--- config.mk ---
export PLATFORM = ihp-sg13g2
export DESIGN_NAME = uart_crc_frame_rx
export DESIGN_NICKNAME = d
export VERILOG_FILES = /design/src/rtl/uart_crc_frame_rx.sv
export SDC_FILE = /design/constraint.sdc
export NUM_CORES = 1
export LEC_CHECK = 0
export ABC_AREA = 1
export BUFFER_PORTS_ARGS = -buffer_cell sg13g2_buf_2
export CAP_MARGIN = 20
export CORE_AREA = 18 18 156 91
export DETAILED_ROUTE_END_ITERATION = 12
export DIE_AREA = 0 0 174 109
export PLACE_DENSITY_LB_ADDON = 0.15
export SLEW_MARGIN = 10
export SYNTH_ARGS = -nofsm -noshare
export SYNTH_HDL_FRONTEND = slang
export SYNTH_SLANG_ARGS = --single-unit
export TNS_END_PERCENT = 1
--- constraint.sdc ---
create_clock -name clk_master -period 1.7 [get_ports clk_master]
set_input_delay 0.085 -clock clk_master [delete_from_list [all_inputs] [get_ports clk_master]]
set_output_delay 0.085 -clock clk_master [all_outputs]
set_load 0.02 [all_outputs]
--- src/rtl/uart_crc_frame_rx.sv ---
// Assembles length-prefixed frames from UART RX bytes, checks a trailing CRC-8,
// forwards payload bytes and flags CRC, length and inter-byte timeout errors.
module uart_crc_frame_rx #(
  parameter int unsigned MAX_LEN       = 16,
  parameter int unsigned TIMEOUT_TICKS = 640,
  parameter logic [7:0]  CRC_POLY      = 8'h07,
  parameter logic [7:0]  CRC_INIT      = 8'h00
) (
  input  logic       clk_master,
  input  logic       rst_i,
  input  logic [7:0] rx_data_i,
  input  logic       rx_done_i,
  input  logic       tick,
  input  logic       en_i,
  output logic [7:0] pay_data_o,
  output logic       pay_valid_o,
  output logic       frame_ok_o,
  output logic       frame_err_o,
  output logic [1:0] err_code_o,
  output logic       busy_o
);

  localparam int unsigned TW       = $clog2(TIMEOUT_TICKS + 1);
  localparam logic [7:0]  MAX_LEN_B = 8'(MAX_LEN);
  localparam logic [TW-1:0] TMO_LAST = TW'(TIMEOUT_TICKS - 1);

  typedef enum logic [1:0] {IDLE, PAYLOAD, CRC} state_t;

  state_t        state;
  logic [7:0]    crc;
  logic [7:0]    remaining;
  logic [TW-1:0] tmo_cnt;
  logic          rx_done_q;
  logic          tick_q;
  logic          byte_ev;
  logic          tick_ev;
  logic [7:0]    crc_next;
  logic [7:0]    crc_first;

  // MSB-first, non-reflected CRC-8 over one byte, eight shift/XOR steps unrolled
  function automatic logic [7:0] crc_step(input logic [7:0] c, input logic [7:0] b);
    logic [7:0] r;
    r = c ^ b;
    for (int unsigned i = 0; i < 8; i++) begin
      r = r[7] ? ({r[6:0], 1'b0} ^ CRC_POLY) : {r[6:0], 1'b0};
    end
    return r;
  endfunction

  always_comb begin
    byte_ev   = rx_done_i & ~rx_done_q;
    tick_ev   = tick & ~tick_q;
    crc_next  = crc_step(crc, rx_data_i);
    crc_first = crc_step(CRC_INIT, rx_data_i);
  end

  always_ff @(posedge clk_master or negedge rst_i) begin
    if (!rst_i) begin
      state       <= IDLE;
      crc         <= CRC_INIT;
      remaining   <= '0;
      tmo_cnt     <= '0;
      rx_done_q   <= 1'b1;
      tick_q      <= 1'b1;
      pay_data_o  <= '0;
      pay_valid_o <= 1'b0;
      frame_ok_o  <= 1'b0;
      frame_err_o <= 1'b0;
      err_code_o  <= '0;
      busy_o      <= 1'b0;
    end else begin
      rx_done_q   <= rx_done_i;
      tick_q      <= tick;
      pay_valid_o <= 1'b0;
      frame_ok_o  <= 1'b0;
      frame_err_o <= 1'b0;
      if (!en_i) begin
        state     <= IDLE;
        crc       <= CRC_INIT;
        remaining <= '0;
        tmo_cnt   <= '0;
        busy_o    <= 1'b0;
      end else begin
        case (state)
          IDLE: begin
            tmo_cnt <= '0;
            if (byte_ev) begin
              if (rx_data_i == 8'd0 || rx_data_i > MAX_LEN_B) begin
                frame_err_o <= 1'b1;
                err_code_o  <= 2'd2;
              end else begin
                crc       <= crc_first;
                remaining <= rx_data_i;
                state     <= PAYLOAD;
                busy_o    <= 1'b1;
              end
            end
          end
          PAYLOAD, CRC: begin
            // A byte at the expiry edge wins: it clears the counter instead of timing out
            if (byte_ev) begin
              tmo_cnt <= '0;
              if (state == PAYLOAD) begin
                pay_valid_o <= 1'b1;
                pay_data_o  <= rx_data_i;
                crc         <= crc_next;
                remaining   <= remaining - 8'd1;
                if (remaining == 8'd1) state <= CRC;
              end else begin
                if (rx_data_i == crc) begin
                  frame_ok_o <= 1'b1;
                  err_code_o <= 2'd0;
                end else begin
                  frame_err_o <= 1'b1;
                  err_code_o  <= 2'd1;
                end
                state  <= IDLE;
                busy_o <= 1'b0;
              end
            end else if (tick_ev) begin
              if (tmo_cnt == TMO_LAST) begin
                frame_err_o <= 1'b1;
                err_code_o  <= 2'd3;
                tmo_cnt     <= '0;
                remaining   <= '0;
                state       <= IDLE;
                busy_o      <= 1'b0;
              end else begin
                tmo_cnt <= tmo_cnt + 1'b1;
              end
            end
          end
          default: begin
            state  <= IDLE;
            busy_o <= 1'b0;
          end
        endcase
      end
    end
  end

endmodule

== Word level (Yosys, flattened, before mapping) ==
Index checks and enable logic that the tools add are counted.

* Bitwise logic cells: 21
* Eq/ne operators: 20
* $lt $le $gt $ge: 1
* Reduce and logical (&&, ||, !) cells: 12
* Shift operators: 0
* $add $sub $neg: 2
* Multiplexer cells: 78
* Multipliers: 0
* Divide/modulo/power cells: 0

{| class="wikitable"
|+ Operators with widths
! cell !! number
|-
| 2-to-1 mux 8 bit || 12
|-
| 2-to-1 mux 3 bit || 16
|-
| inverter 3 bit || 16
|-
| 2-to-1 mux 10 bit || 4
|-
| one-hot mux 8 bit (2 select lines) || 2
|-
| 2-to-1 mux 2 bit || 14
|-
| 2-to-1 mux 1 bit || 25
|-
| != test 3 bit, second input constant || 7
|-
| one-hot mux 10 bit (2 select lines) || 1
|-
| != test 4 bit, second input constant || 4
|-
| AND reduction 5 bit || 3
|-
| adder 10 x 1 -> 10 bit, second input constant || 1
|-
| == test 10 bit, second input constant || 1
|-
| == test 8 x 1 -> 1 bit, second input constant || 1
|-
| == test 8 bit || 1
|-
| > comparator 8 x 5 -> 1 bit, second input constant || 1
|-
| zero test 8 bit || 1
|-
| one-hot mux 2 bit (2 select lines) || 2
|-
| subtractor 8 x 1 -> 8 bit, second input constant || 1
|-
| XOR 8 bit || 1
|-
| AND reduction 7 bit || 1
|-
| AND reduction 6 bit || 1
|-
| != test 5 bit, second input constant || 1
|-
| != test 2 bit, second input constant || 2
|-
| other kinds (12) || 15
|}

* ROM bits: 0
* Memories kept: 0
* Input port bits: 13
* Output and inout bits: 14
* Bits in latches: 0
* Word-level logic and storage cells: 146
* Memory bits (writable): 0
* Bits in registers: 44

== Logic depth before layout (Yosys ltp) ==
Gate-level depths: netlist (run 1).

* Depth after elaboration: 21
* Mapped depth: 13
* Mapped depth without buffers: 12

== Worst setup path after synthesis (run 1) ==
Ideal clock, no wire load.

* Path type: register to register
* Start point: register state[0]
* End point: register remaining[4]
* Buffers on the path: 1
* Data arrival time: 1,075 ps
* Period minus slack after synthesis: 1,192 ps
* Slack: 508 ps
* Library setup time: 116 ps
* Cell stages (with the launch flop): 14
* Required time: 1,584 ps
* Cell sequence: dfrbpq_1 inv_2 nand2_1 nand2_2 nand2_2 nor2_2 nand2_2 nand2_2 nor2_1 nand4_1 buf_4 nor2_2 nand2b_1 nand2_1

* Longest elaborated chain between the ends: 4
* Elaborated cells on any way between the ends: 13
* Classes of those cells: eq/ne: 8; mux: 2; reduce/logical: 3

{| class="wikitable"
|+ Ends and longest elaborated chain
! element !! RTL line !! source
|-
| start, declared || 29 || <nowiki>state_t state;</nowiki>
|-
| start signal, assigned || 59 || <nowiki>state <= IDLE;</nowiki>
|-
| start signal, assigned || 78 || <nowiki>state <= IDLE;</nowiki>
|-
| start signal, assigned || 94 || <nowiki>state <= PAYLOAD;</nowiki>
|-
| == test 2 x 1 -> 1 bit or == test 2 bit (tied branches) || 84, 103 ||
|-
| OR reduction 2 bit || 84 || <nowiki>case (state)</nowiki>
|-
| != test 4 bit (no line), or another cell as far along || -- ||
|-
| AND reduction 6 bit (no line) or 2-to-1 mux 8 bit (tied branches) || -- ||
|-
| end signal, assigned || 93 || <nowiki>remaining <= rx_data_i;</nowiki>
|-
| end signal, assigned || 107 || <nowiki>remaining <= remaining - 8'd1;</nowiki>
|-
| end, declared || 31 || <nowiki>logic [7:0] remaining;</nowiki>
|}

Several ways; a longest one is shown, not always the timed one.
A chain may end at the register's enable or synchronous reset.

== Final worst setup path (run 1) ==
* Start point: register state[0]
* End point: register crc[1]

* Longest elaborated chain between the ends: 4
* Elaborated cells on any way between the ends: 12
* Classes of those cells: eq/ne: 7; mux: 2; reduce/logical: 3

{| class="wikitable"
|+ Ends and longest elaborated chain
! element !! RTL line !! source
|-
| == test 2 x 1 -> 1 bit or == test 2 bit (tied branches) || 84, 103 ||
|-
| OR reduction 2 bit || 84 ||
|-
| != test 3 x 1 -> 1 bit (no line), or another cell as far along || -- ||
|-
| AND reduction 5 bit (no line) or 2-to-1 mux 8 bit (tied branches) || -- ||
|-
| end signal, assigned || 92 || <nowiki>crc <= crc_first;</nowiki>
|-
| end signal, assigned || 106 || <nowiki>crc <= crc_next;</nowiki>
|-
| end, declared || 30 || <nowiki>logic [7:0] crc;</nowiki>
|}

Several ways; a longest one is shown, not always the timed one.

==> metrics.txt, run 1 <==
final-report setup violation count 0; Post-CTS Setup Inserts 0; placed wire-length estimate after detailed placement roughly 6700 um; final critical-path share of the clock period about 89%; Hold Path End crc[7]$_DFFE_PN0P_; starting utilization of the core area a little under half; worst endpoint required time ~1.8 ns; Synth area leaders dfrbpq_1, nand2_1, xnor2_1, nor2_1, inv_1; largest fanout on the critical path 8; Yosys reg bits 44; pin count of the biggest net entering global routing 9; result of the run finished, final reports clean; min Tclk post-route approximately 1.5 ns; largest voltage drop on the vdd net approximately 8900 uV; clock-pin slew reported for the worst setup and hold paths after clock tree synthesis roughly 0.05 ns; first-pass GRT wire length ~14000 um; arrival time worst endpoint around 1.6 ns; clock latency on the worst-skew pair roughly 0.23 ns; remaining routing DRC violations 0; Leak Pwr 0.318 uW; average cell area after synthesis between 10 and 15 um^2; proportion of synthesized chip area in sequential cells between 40% and 50%; slew of the pin with the lowest slew margin 0.316 ns; Yosys warning count 1; class of the most critical setup path flip-flop to flip-flop; number of standard-cell rows in the floorplan 19; pins over their fanout limit 0; antenna violations before repair 0; mux share of post-synthesis cell area ~1.6%; vias per std cell around 6; total CTS buffers 9; parity-gate share of the synthesized area counting xor and xnor cells around 10%; CTS tree built; endpoints failing hold 0; basic-gate share of the synthesized area counting and, or, nand and nor cells between 20% and 30%; Longest Clk Path Bufs 2; clock root buffer buf_4; total track usage approximately 6.4%; path type of the worst min-delay path input pin to flip-flop; hold depth 3; share of cells above drive strength 1 12.7%; die boundary height approximately 110 um; clock tree skew after final layout around 0.0086 ns; WL per Instance approximately 23 um; 1st-iter DRT viols between 90 and 100; sum of negative setup slack 0 ns; final net count 381; top-area cell type share of the netlist area 46.2%; number of different library cells in the post-synthesis netlist 25; Pins Over Slew Limit 0; max-capacitance violation count 0; Final Routed Wirelength between 8000 and 9000 um; number of port buffers 26; Routed Antenna Nets 0; via count of the first global-routing pass around 2400; number of well taps 0; endpoint of the worst register-to-register path crc[1]$_DFFE_PN0P_; CP endpoint kind flip-flop; fill cell instance count of the final layout between 500 and 600; Core Region roughly 0.0099 mm^2; worst r2r path cells 10; number of clock sinks 44; count of instances resized after the clock tree is built 0; relative area change from synthesis to final layout 9.56%; H-tree lvl count 3; Antenna Cells 0; Critical Path Source Type flip-flop; Fmax approximately 660 MHz; via count between 2000 and 2500; Detailed Routing Iterations Pass 1 4; GRT Residual Overflow 0; number of top-level pins 27; slack of the worst reg-to-reg path roughly 0.19 ns; horizontal die dimension 174 um; Compound-Gate Fraction of Synth Area between 10% and 20%; floorplan die area 0.0190 mm^2; worst min-delay path startpoint en_i; Synth area leader dfrbpq_1; Rel. slew slack between 80% and 90%; synthesized cell area 0.00467 mm^2; Power Density 740 mW/mm^2; global placer's final weighted congestion approximately 0.47; number of nets produced by synthesis between 300 and 400; number of hold-repair buffers added at the cts stage 2; unrepaired setup endpoints after global routing no; gate count of the mapped netlist 323; launch point of the worst reg-to-reg path state[0]$_DFFE_PN0P_; hold slack 0.0956 ns; combinational family with the most area after synthesis simple AND/OR/NAND/NOR gates
[power breakdown]
part           internal, uW  switching (uW)
combinational           553             860
clock                   202             238
sequential             1810             126
total                  2560            1220
[flip-flops by register name, summed over array words and instances (netlist names)]
signal and count:
tmo_cnt 10, frame_err_o 1, err_code_o 2, rx_done_q 1
busy_o 1, crc 8, pay_data_o 8, tick_q 1
pay_valid_o 1, remaining 8, frame_ok_o 1, state 2
[cell type report]
type | instances | area (um^2) | area share [%]
sequential | 44 | 2160 | 42.1
clock buffer | 9 | 131 | 2.55
multi-input combinational | 237 | 2250 | 44.1
clock inverter | 4 | 21.8 | 0.426
inverter | 36 | 198 | 3.87
timing repair buffer | 40 | 356 | 6.95
[cell usage after synthesis (all sizes together)]
cell	n
nor2	36
and2	2
a21o	3
dfrbpq	44
mux2	4
inv	36
nand2b	15
xnor2	26
nand3	12
nand4	5
a22oi	11
xor2	6
o21ai	19
nor3	7
nand2	68
buf	6
nor2b	1
a21oi	20
nor4	1
or2	1
[stage by stage]
step | total power, uW | cell area (um^2) | worst slack [ns] | cells | util (%)
after detailed placement | 3340 | 4930 | 0.224 | 355 | 49.8
final | 3790 | 5110 | 0.185 | 370 | 51.7
after CTS | 3790 | 5110 | 0.213 | 370 | 51.7
after global routing | 4030 | 5110 | 0.0186 | 370 | 51.7
after floorplan | 2960 | 4670 | 0.508 | 323 | -
after global placement | 3340 | 4930 | 0.171 | 355 | 49.8
[logic make-up (layout without fill, tap and decap cells)]
| kind of cell | Yosys count | in the layout |
|---|---|---|
| simple gates | 148 | 148 |
| compound gates | 53 | 53 |
| flops | 44 | 44 |
| buf+inv | 42 | 89 |
| xor+xnor | 32 | 32 |
| mux | 4 | 4 |
[critical path, cell delays in order (launching register included)]
cell and delay, ns:
dfrbpq_1 0.25, inv_2 0.06, nand2_1 0.06, nand2_2 0.12
nand2_2 0.06, nor2_2 0.08, nor2_1 0.10, nand3_1 0.21
nor2_1 0.26, nand3_1 0.12, o21ai_1 0.07
[placed cells by master (no fill, tap or decap), drive strengths merged]
| cell | instances |
|---|---|
| a21o | 3 |
| a21oi | 20 |
| a22oi | 11 |
| and2 | 2 |
| buf | 47 |
| dfrbpq | 44 |
| dlygate4sd3 | 2 |
| inv | 40 |
| mux2 | 4 |
| nand2 | 68 |
| nand2b | 15 |
| nand3 | 12 |
| nand4 | 5 |
| nor2 | 36 |
| nor2b | 1 |
| nor3 | 7 |
| nor4 | 1 |
| o21ai | 19 |
| or2 | 1 |
| xnor2 | 26 |
| xor2 | 6 |
[layer usage]
layer   wire length [um]  vias up  track usage [%]
Metal2              3740     1014             13.4
Metal3              4740       36             12.4
Metal4               206        0                0
Metal5                 0        -                0
Metal1                 -     1170                -
[how the worst max path moves through the flow]
stage	to	slack, ns	from	cells after the start
after floorplan	remaining[4]$_DFFE_PN0P_	0.51	state[0]$_DFFE_PN0P_	13
after global placement	crc[5]$_DFFE_PN0P_	0.17	rx_data_i[0]	10
after detailed placement	crc[1]$_DFFE_PN0P_	0.22	rx_data_i[0]	10
after CTS	crc[1]$_DFFE_PN0P_	0.21	state[0]$_DFFE_PN0P_	10
after global routing	remaining[1]$_DFFE_PN0P_	0.02	state[0]$_DFFE_PN0P_	12
final	crc[1]$_DFFE_PN0P_	0.19	state[0]$_DFFE_PN0P_	10
Note: power is estimated with default switching activity, not from simulation.
==> run 2, diff against run 1 <==
--- a/config.mk
+++ b/config.mk
@@ -9,6 +9,7 @@
 export BUFFER_PORTS_ARGS = -buffer_cell sg13g2_buf_2
 export CAP_MARGIN = 20
 export CORE_AREA = 18 18 156 91
+export CTS_BUF_LIST = sg13g2_buf_16
 export DETAILED_ROUTE_END_ITERATION = 12
 export DIE_AREA = 0 0 174 109
 export PLACE_DENSITY_LB_ADDON = 0.15
==> run 2 against run 1 <==
Compared with the run above: sequential share of layout area down 1.9 points; routed wire length grew 1.4%; first-iteration DRC count is 27% higher; final cell count is 0.54% lower; non-clock buffer count decreased by 2; sequential power barely moved; die area unchanged; flip-flop and latch count unchanged; critical path type unchanged; largest power group unchanged.
==> metrics.txt, run 2 (synthesized netlist as in run 1, its figures left out) <==
result of the run finished, final reports clean; number of top-level pins 27 (unchanged); Routed Antenna Nets 0 (unchanged); Power Density 834 mW/mm^2 (+13%); Pins Over Slew Limit 0 (unchanged); arrival time worst endpoint 1.57 ns (-0.04 ns); worst min-delay path startpoint tick; worst setup path startpoint state[0]$_DFFE_PN0P_; GRT Residual Overflow 0 (unchanged); sum of negative setup slack 0 ns (unchanged); pins over their fanout limit 0 (unchanged); Metal3 global-route usage 12.2% (-0.14 points); WL per Instance 23.9 um (+1.9%); global placer's final weighted congestion 0.470 (unchanged); total area of multi-input combinational cells 0.00225 mm^2 (unchanged); gr busiest metal Metal2; standard cell with the maximum stage delay on the critical path nor2_1; count of instances resized after the clock tree is built 0 (unchanged); total track usage 6.51% (+0.072 points); post-placement worst setup slack 0.224 ns (unchanged); Leak Pwr 0.312 uW (-2.0%); first-pass GRT wire length 14200 um (+0.25%); CP endpoint kind flip-flop; starting utilization of the core area 47.2% (unchanged); number of clock sinks 44 (unchanged); pin count of the biggest net entering global routing 9 (unchanged); via count of the first global-routing pass 2372 (-0.67%); fill cell instance count of the final layout 570 (-3.6%); die boundary height 109 um (unchanged); floorplan die area 0.0190 mm^2 (unchanged); commonest cells after routing, fill and taps aside nand2_1, dfrbpq_1, inv_1, nor2_1; largest stage delay on the critical path 0.26 ns (about the same); placed wire-length estimate after detailed placement 6700 um (unchanged); number of port buffers 26 (unchanged); antenna violations before repair 0 (unchanged); Antenna Cells 0 (unchanged); relative area change from synthesis to final layout 14.8%; class of the most critical setup path flip-flop to flip-flop; vias per std cell 6.06 (+1.0%); path type of the worst min-delay path input pin to flip-flop; share of cells above drive strength 1 12.8% (+0.069 points); Post-CTS Setup Inserts 0 (unchanged); 1st-iter DRT viols 124 (+27%); endpoints failing hold 0 (unchanged); horizontal die dimension 174 um (unchanged); total CTS buffers 9 (unchanged); largest voltage drop on the vdd net 11700 uV (+31%); Fmax 646 MHz (-2.2%); Largest register FFs 10 (unchanged); Post-Route Utilization 54.2% (+2.5 points); number of standard-cell rows in the floorplan 19 (unchanged); final-report setup violation count 0 (unchanged); number of well taps 0 (unchanged); Core Region 0.00989 mm^2 (unchanged); Metal2 track demand over resource 14.0% (+0.53 points); final net count 379 (-0.52%); unrepaired setup endpoints after global routing no; largest fanout on the critical path 8 (unchanged); min Tclk post-route 1.55 ns (+0.0340 ns); max-capacitance violation count 0 (unchanged); clock root buffer buf_16; slew of the pin with the lowest slew margin 0.316 ns (-0.000700 ns); Routed Metal3 length 4700 um (-0.89%); final critical-path share of the clock period 91.1% (+2.0 points); Detailed Routing Iterations Pass 1 4 (unchanged); CTS tree built; worst endpoint required time 1.72 ns (-0.07 ns); clock latency on the worst-skew pair 0.16 ns (-0.07 ns); Longest Clk Path Bufs 2 (unchanged); most frequent standard cell in the layout excluding fill and tap cells nand2_1; length of routed Metal4 wiring 199 um (-3.4%); ordered cell list for the critical path inv_2 -> nand2_1 -> nand2_2 -> nand2_2 -> nor2_2 -> nor2_1 -> nand3_1 -> nor2_1 -> nand3_1 -> o21ai_1; register bank with the most flops tmo_cnt; H-tree lvl count 3 (unchanged); clock tree skew after final layout 0.00269 ns (-0.00589 ns); number of hold-repair buffers added at the cts stage 0 (-2); Critical Path Source Type flip-flop; via count 2230 (+0.45%); Rel. slew slack 87.4% (about the same); fin worst setup slack 0.151 ns (-0.0340 ns); clock-pin slew reported for the worst setup and hold paths after clock tree synthesis 0.02 ns (-0.03 ns); remaining routing DRC violations 0 (unchanged); Final Routed Wirelength 8810 um (+1.4%); DRT Metal2 WL 3910 um (+4.5%); sequential cell area 0.00216 mm^2 (unchanged); launch point of the worst reg-to-reg path state[0]$_DFFE_PN0P_; global-route track usage on Metal4 0% (unchanged)
## run 2: changes by cell type in the layout (fill, tap and decap cells not counted)
cell / before / now
buf_16: 0 / 9
buf_4: 9 / 0
dlygate4sd3_1: 2 / 0
## run 2: report_power, final
part	internal [uW]	switching, uW
logic	551	865
registers	1820	128
clock network	776	335
total	3140	1330
## run 2: path summary, 6_finish.rpt
path / depth (start not counted) / endpoint / slack (ns)
setup / recovery: 10 / crc[1]$_DFFE_PN0P_ / 0.15
hold / removal: 2 / tick_q$_DFF_PN1_ / 0.04
setup reg to reg: 10 / crc[1]$_DFFE_PN0P_ / 0.15
hold reg to reg: 2 / err_code_o[0]$_DFFE_PN0P_ / 0.29
max in group asynchronous: 3 / crc[0]$_DFFE_PN0P_ / 1.03
min in group asynchronous: 1 / tmo_cnt[6]$_DFFE_PN0P_ / 0.17
## run 2: final cells by class
class,instances,share of cell area (%)
clock buffers,9,7.62
multi-input cells,237,42.0
inverters,36,3.69
clock inverters,4,0.406
flip-flops and latches,44,40.2
repair buffers,38,6.03
## run 2: per-stage QoR
step | hold slack, ns | area, um^2 | instances | power [uW]
detailed placement | 0.206 | 4930 | 355 | 3340
floorplan | 0.136 | 4670 | 323 | 2960
global placement | 0.204 | 4930 | 355 | 3340
global route | 0.0227 | 5360 | 368 | 4710
CTS | 0.0287 | 5360 | 368 | 4480
finish | 0.0389 | 5360 | 368 | 4470
## run 2: routing by layer
metal   share of wire, %  vias up
Metal1                 -     1165
Metal2                44     1027
Metal3                53       38
Metal4               2.3        0
Metal5                 0        -
## run 2: worst max-delay path: cells and delay by family, from the launching register on
family / cells / cell delay, ns
buf+inv: 1 / 0.06
compound gates: 1 / 0.07
simple gates: 8 / 1.03
flops: 1 / 0.24
==> run 3, diff against run 2 <==
--- a/config.mk
+++ b/config.mk
@@ -8,10 +8,10 @@
 export ABC_AREA = 1
 export BUFFER_PORTS_ARGS = -buffer_cell sg13g2_buf_2
 export CAP_MARGIN = 20
-export CORE_AREA = 18 18 156 91
+export CORE_AREA = 18 18 150 88
 export CTS_BUF_LIST = sg13g2_buf_16
 export DETAILED_ROUTE_END_ITERATION = 12
-export DIE_AREA = 0 0 174 109
+export DIE_AREA = 0 0 168 106
 export PLACE_DENSITY_LB_ADDON = 0.15
 export SLEW_MARGIN = 10
 export SYNTH_ARGS = -nofsm -noshare
==> run 3 against run 2 <==
Compared with the run above: design area grew 0.64%; register-to-register slack gained 0.06 ns; sequential share of layout area shrank 0.26 points; critical path type unchanged; clock power is essentially flat; critical path depth grew 2; highest routed layer unchanged; via count shrank 0.54%; sequential power is essentially flat.
==> metrics.txt, run 3 (synthesized netlist as in run 1, its figures left out) <==
Power Density 830 mW/mm^2 (-0.51%); final-report setup violation count 0 (unchanged); Post-CTS Setup Inserts 0 (unchanged); total CTS buffers 9 (unchanged); result of the run finished, final reports clean; die boundary height 106 um (-2.8%); slack of the worst reg-to-reg path 0.21 ns (+0.06 ns); 1st-iter DRT viols 161 (+30%); Antenna Cells 0 (unchanged); fin worst setup slack 0.211 ns (+0.0600 ns); clock tree skew after final layout 0.00329 ns (+0.000597 ns); Longest Clk Path Bufs 2 (unchanged); via count of the first global-routing pass 2404 (+1.3%); remaining routing DRC violations 0 (unchanged); commonest cells after routing, fill and taps aside nand2_1, dfrbpq_1, inv_1, nor2_1, buf_2; Rel. slew slack 85.5% (-1.9 points); fill cell instance count of the final layout 477 (-16%); slew of the pin with the lowest slew margin 0.364 ns (+0.0486 ns); number of standard cells in the final layout excluding fillers 372 (+1.1%); DRT Metal2 WL 4070 um (+4.0%); length of routed Metal4 wiring 113 um (-43%); class of the most critical setup path flip-flop to flip-flop; Final Routed Wirelength 8860 um (+0.57%); pins over their fanout limit 0 (unchanged); Leak Pwr 0.254 uW (-19%); pin count of the biggest net entering global routing 9 (unchanged); min Tclk post-route 1.49 ns (-0.0600 ns); GRT Residual Overflow 0 (unchanged); Detailed Routing Iterations Pass 1 4 (unchanged); CTS tree built; unrepaired setup endpoints after global routing no; CP endpoint kind flip-flop; max-capacitance violation count 0 (unchanged); total track usage 7.30% (+0.79 points); placed wire-length estimate after detailed placement 6900 um (+3.0%); vias per std cell 5.96 (-1.6%); Pins Over Slew Limit 0 (unchanged); most frequent standard cell in the layout excluding fill and tap cells nand2_1; Routed Antenna Nets 0 (unchanged); final critical-path share of the clock period 87.6% (-3.5 points); Largest register FFs 10 (unchanged); final net count 383 (+1.1%); WL per Instance 23.8 um (-0.51%); largest fanout on the critical path 8 (unchanged); via count 2218 (-0.54%); Area after DPL 0.00496 mm^2 (+0.63%); relative area change from synthesis to final layout 15.5%; clock-pin slew reported for the worst setup and hold paths after clock tree synthesis 0.02 ns (about the same); arrival time worst endpoint 1.53 ns (-0.04 ns); sum of negative setup slack 0 ns (unchanged); hold slack 0.0438 ns (+0.00484 ns); horizontal die dimension 168 um (-3.4%); number of clock sinks 44 (unchanged); antenna violations before repair 0 (unchanged); global placer's final weighted congestion 0.447 (-4.9%); Fmax 672 MHz (+4.0%); number of port buffers 26 (unchanged); register bank with the most flops tmo_cnt; number of standard-cell rows in the floorplan 18 (-1); clock root buffer buf_16; sequential cell area 0.00216 mm^2 (unchanged); number of well taps 0 (unchanged); share of cells above drive strength 1 13.2% (+0.40 points); H-tree lvl count 3 (unchanged); number of hold-repair buffers added at the cts stage 0 (unchanged); number of top-level pins 27 (unchanged); path type of the worst min-delay path input pin to flip-flop; first-pass GRT wire length 14500 um (+2.1%); Routed Metal3 length 4680 um (-0.47%); count of placed standard cells including taps 359 (+1.1%); clock latency on the worst-skew pair 0.16 ns (about the same); worst endpoint required time 1.74 ns (+0.02 ns); floorplan die area 0.0178 mm^2 (-6.1%); largest voltage drop on the vdd net 10700 uV (-8.3%); starting utilization of the core area 52.2% (+5.0 points); design area 0.00539 mm^2 (+0.64%); total area of multi-input combinational cells 0.00226 mm^2 (+0.16%); Core Region 0.00895 mm^2 (-9.6%); Critical Path Source Type flip-flop; endpoints failing hold 0 (unchanged); post-placement worst setup slack 0.190 ns (-0.0344 ns)
==> run 3: area by class of cell <==
type,instances,area share [%]
Clock buffer,9,7.57
Sequential cell,44,40.0
Timing Repair Buffer,42,6.56
Clock inverter,4,0.404
Multi-Input combinational cell,237,41.8
Inverter,36,3.67
==> run 3: stage by stage <==
stage / power (uW) / utilization (%)
6_report: 4480 / 60.3
5_1_grt: 4730 / 60.3
4_1_cts: 4480 / 60.2
3_5_place_dp: 3360 / 55.4
3_3_place_gp: 3330 / 55.4
2_1_floorplan: 2960 / -
==> run 3: timing repair <==
item,4_1_cts,5_1_grt
gates resized for setup,0,1
endpoints found under the hold margin,0,0
setup endpoints to repair,0,1
==> run 3: routing by layer <==
metal | vias to the layer above | share of wire [%] | track usage (%)
Metal1 | 1170 | - | -
Metal2 | 1015 | 46 | 16.1
Metal3 | 33 | 53 | 13.4
Metal4 | 0 | 1.3 | 0
Metal5 | - | 0 | 0
==> run 3: final timing paths <==
path	start	end	cells after the start
setup / recovery	state[0]$_DFFE_PN0P_	tmo_cnt[8]$_DFFE_PN0P_	12
hold / removal	rx_done_i	rx_done_q$_DFF_PN1_	2
setup reg to reg	state[0]$_DFFE_PN0P_	tmo_cnt[8]$_DFFE_PN0P_	12
hold reg to reg	err_code_o[0]$_DFFE_PN0P_	err_code_o[0]$_DFFE_PN0P_	2
max in group asynchronous	rst_i	remaining[6]$_DFFE_PN0P_	3
min in group asynchronous	rst_i	rx_done_q$_DFF_PN1_	1
==> run 3: worst max-delay path, stage by stage, from the launching register on <==
cell and delay [ns]:
dfrbpq_1 0.24, inv_2 0.06, nand2_1 0.06, nand2_2 0.10
nand2_2 0.05, nor2_2 0.08, nand2_2 0.07, nand2_2 0.10
inv_1 0.16, nand2_1 0.13, nor3_1 0.17, o21ai_1 0.09
nor2_1 0.05
==> run 3: where the power goes <==
group,switching [uW],internal [uW]
clock network,333,775
registers,130,1820
logic,861,560
total,1320,3150
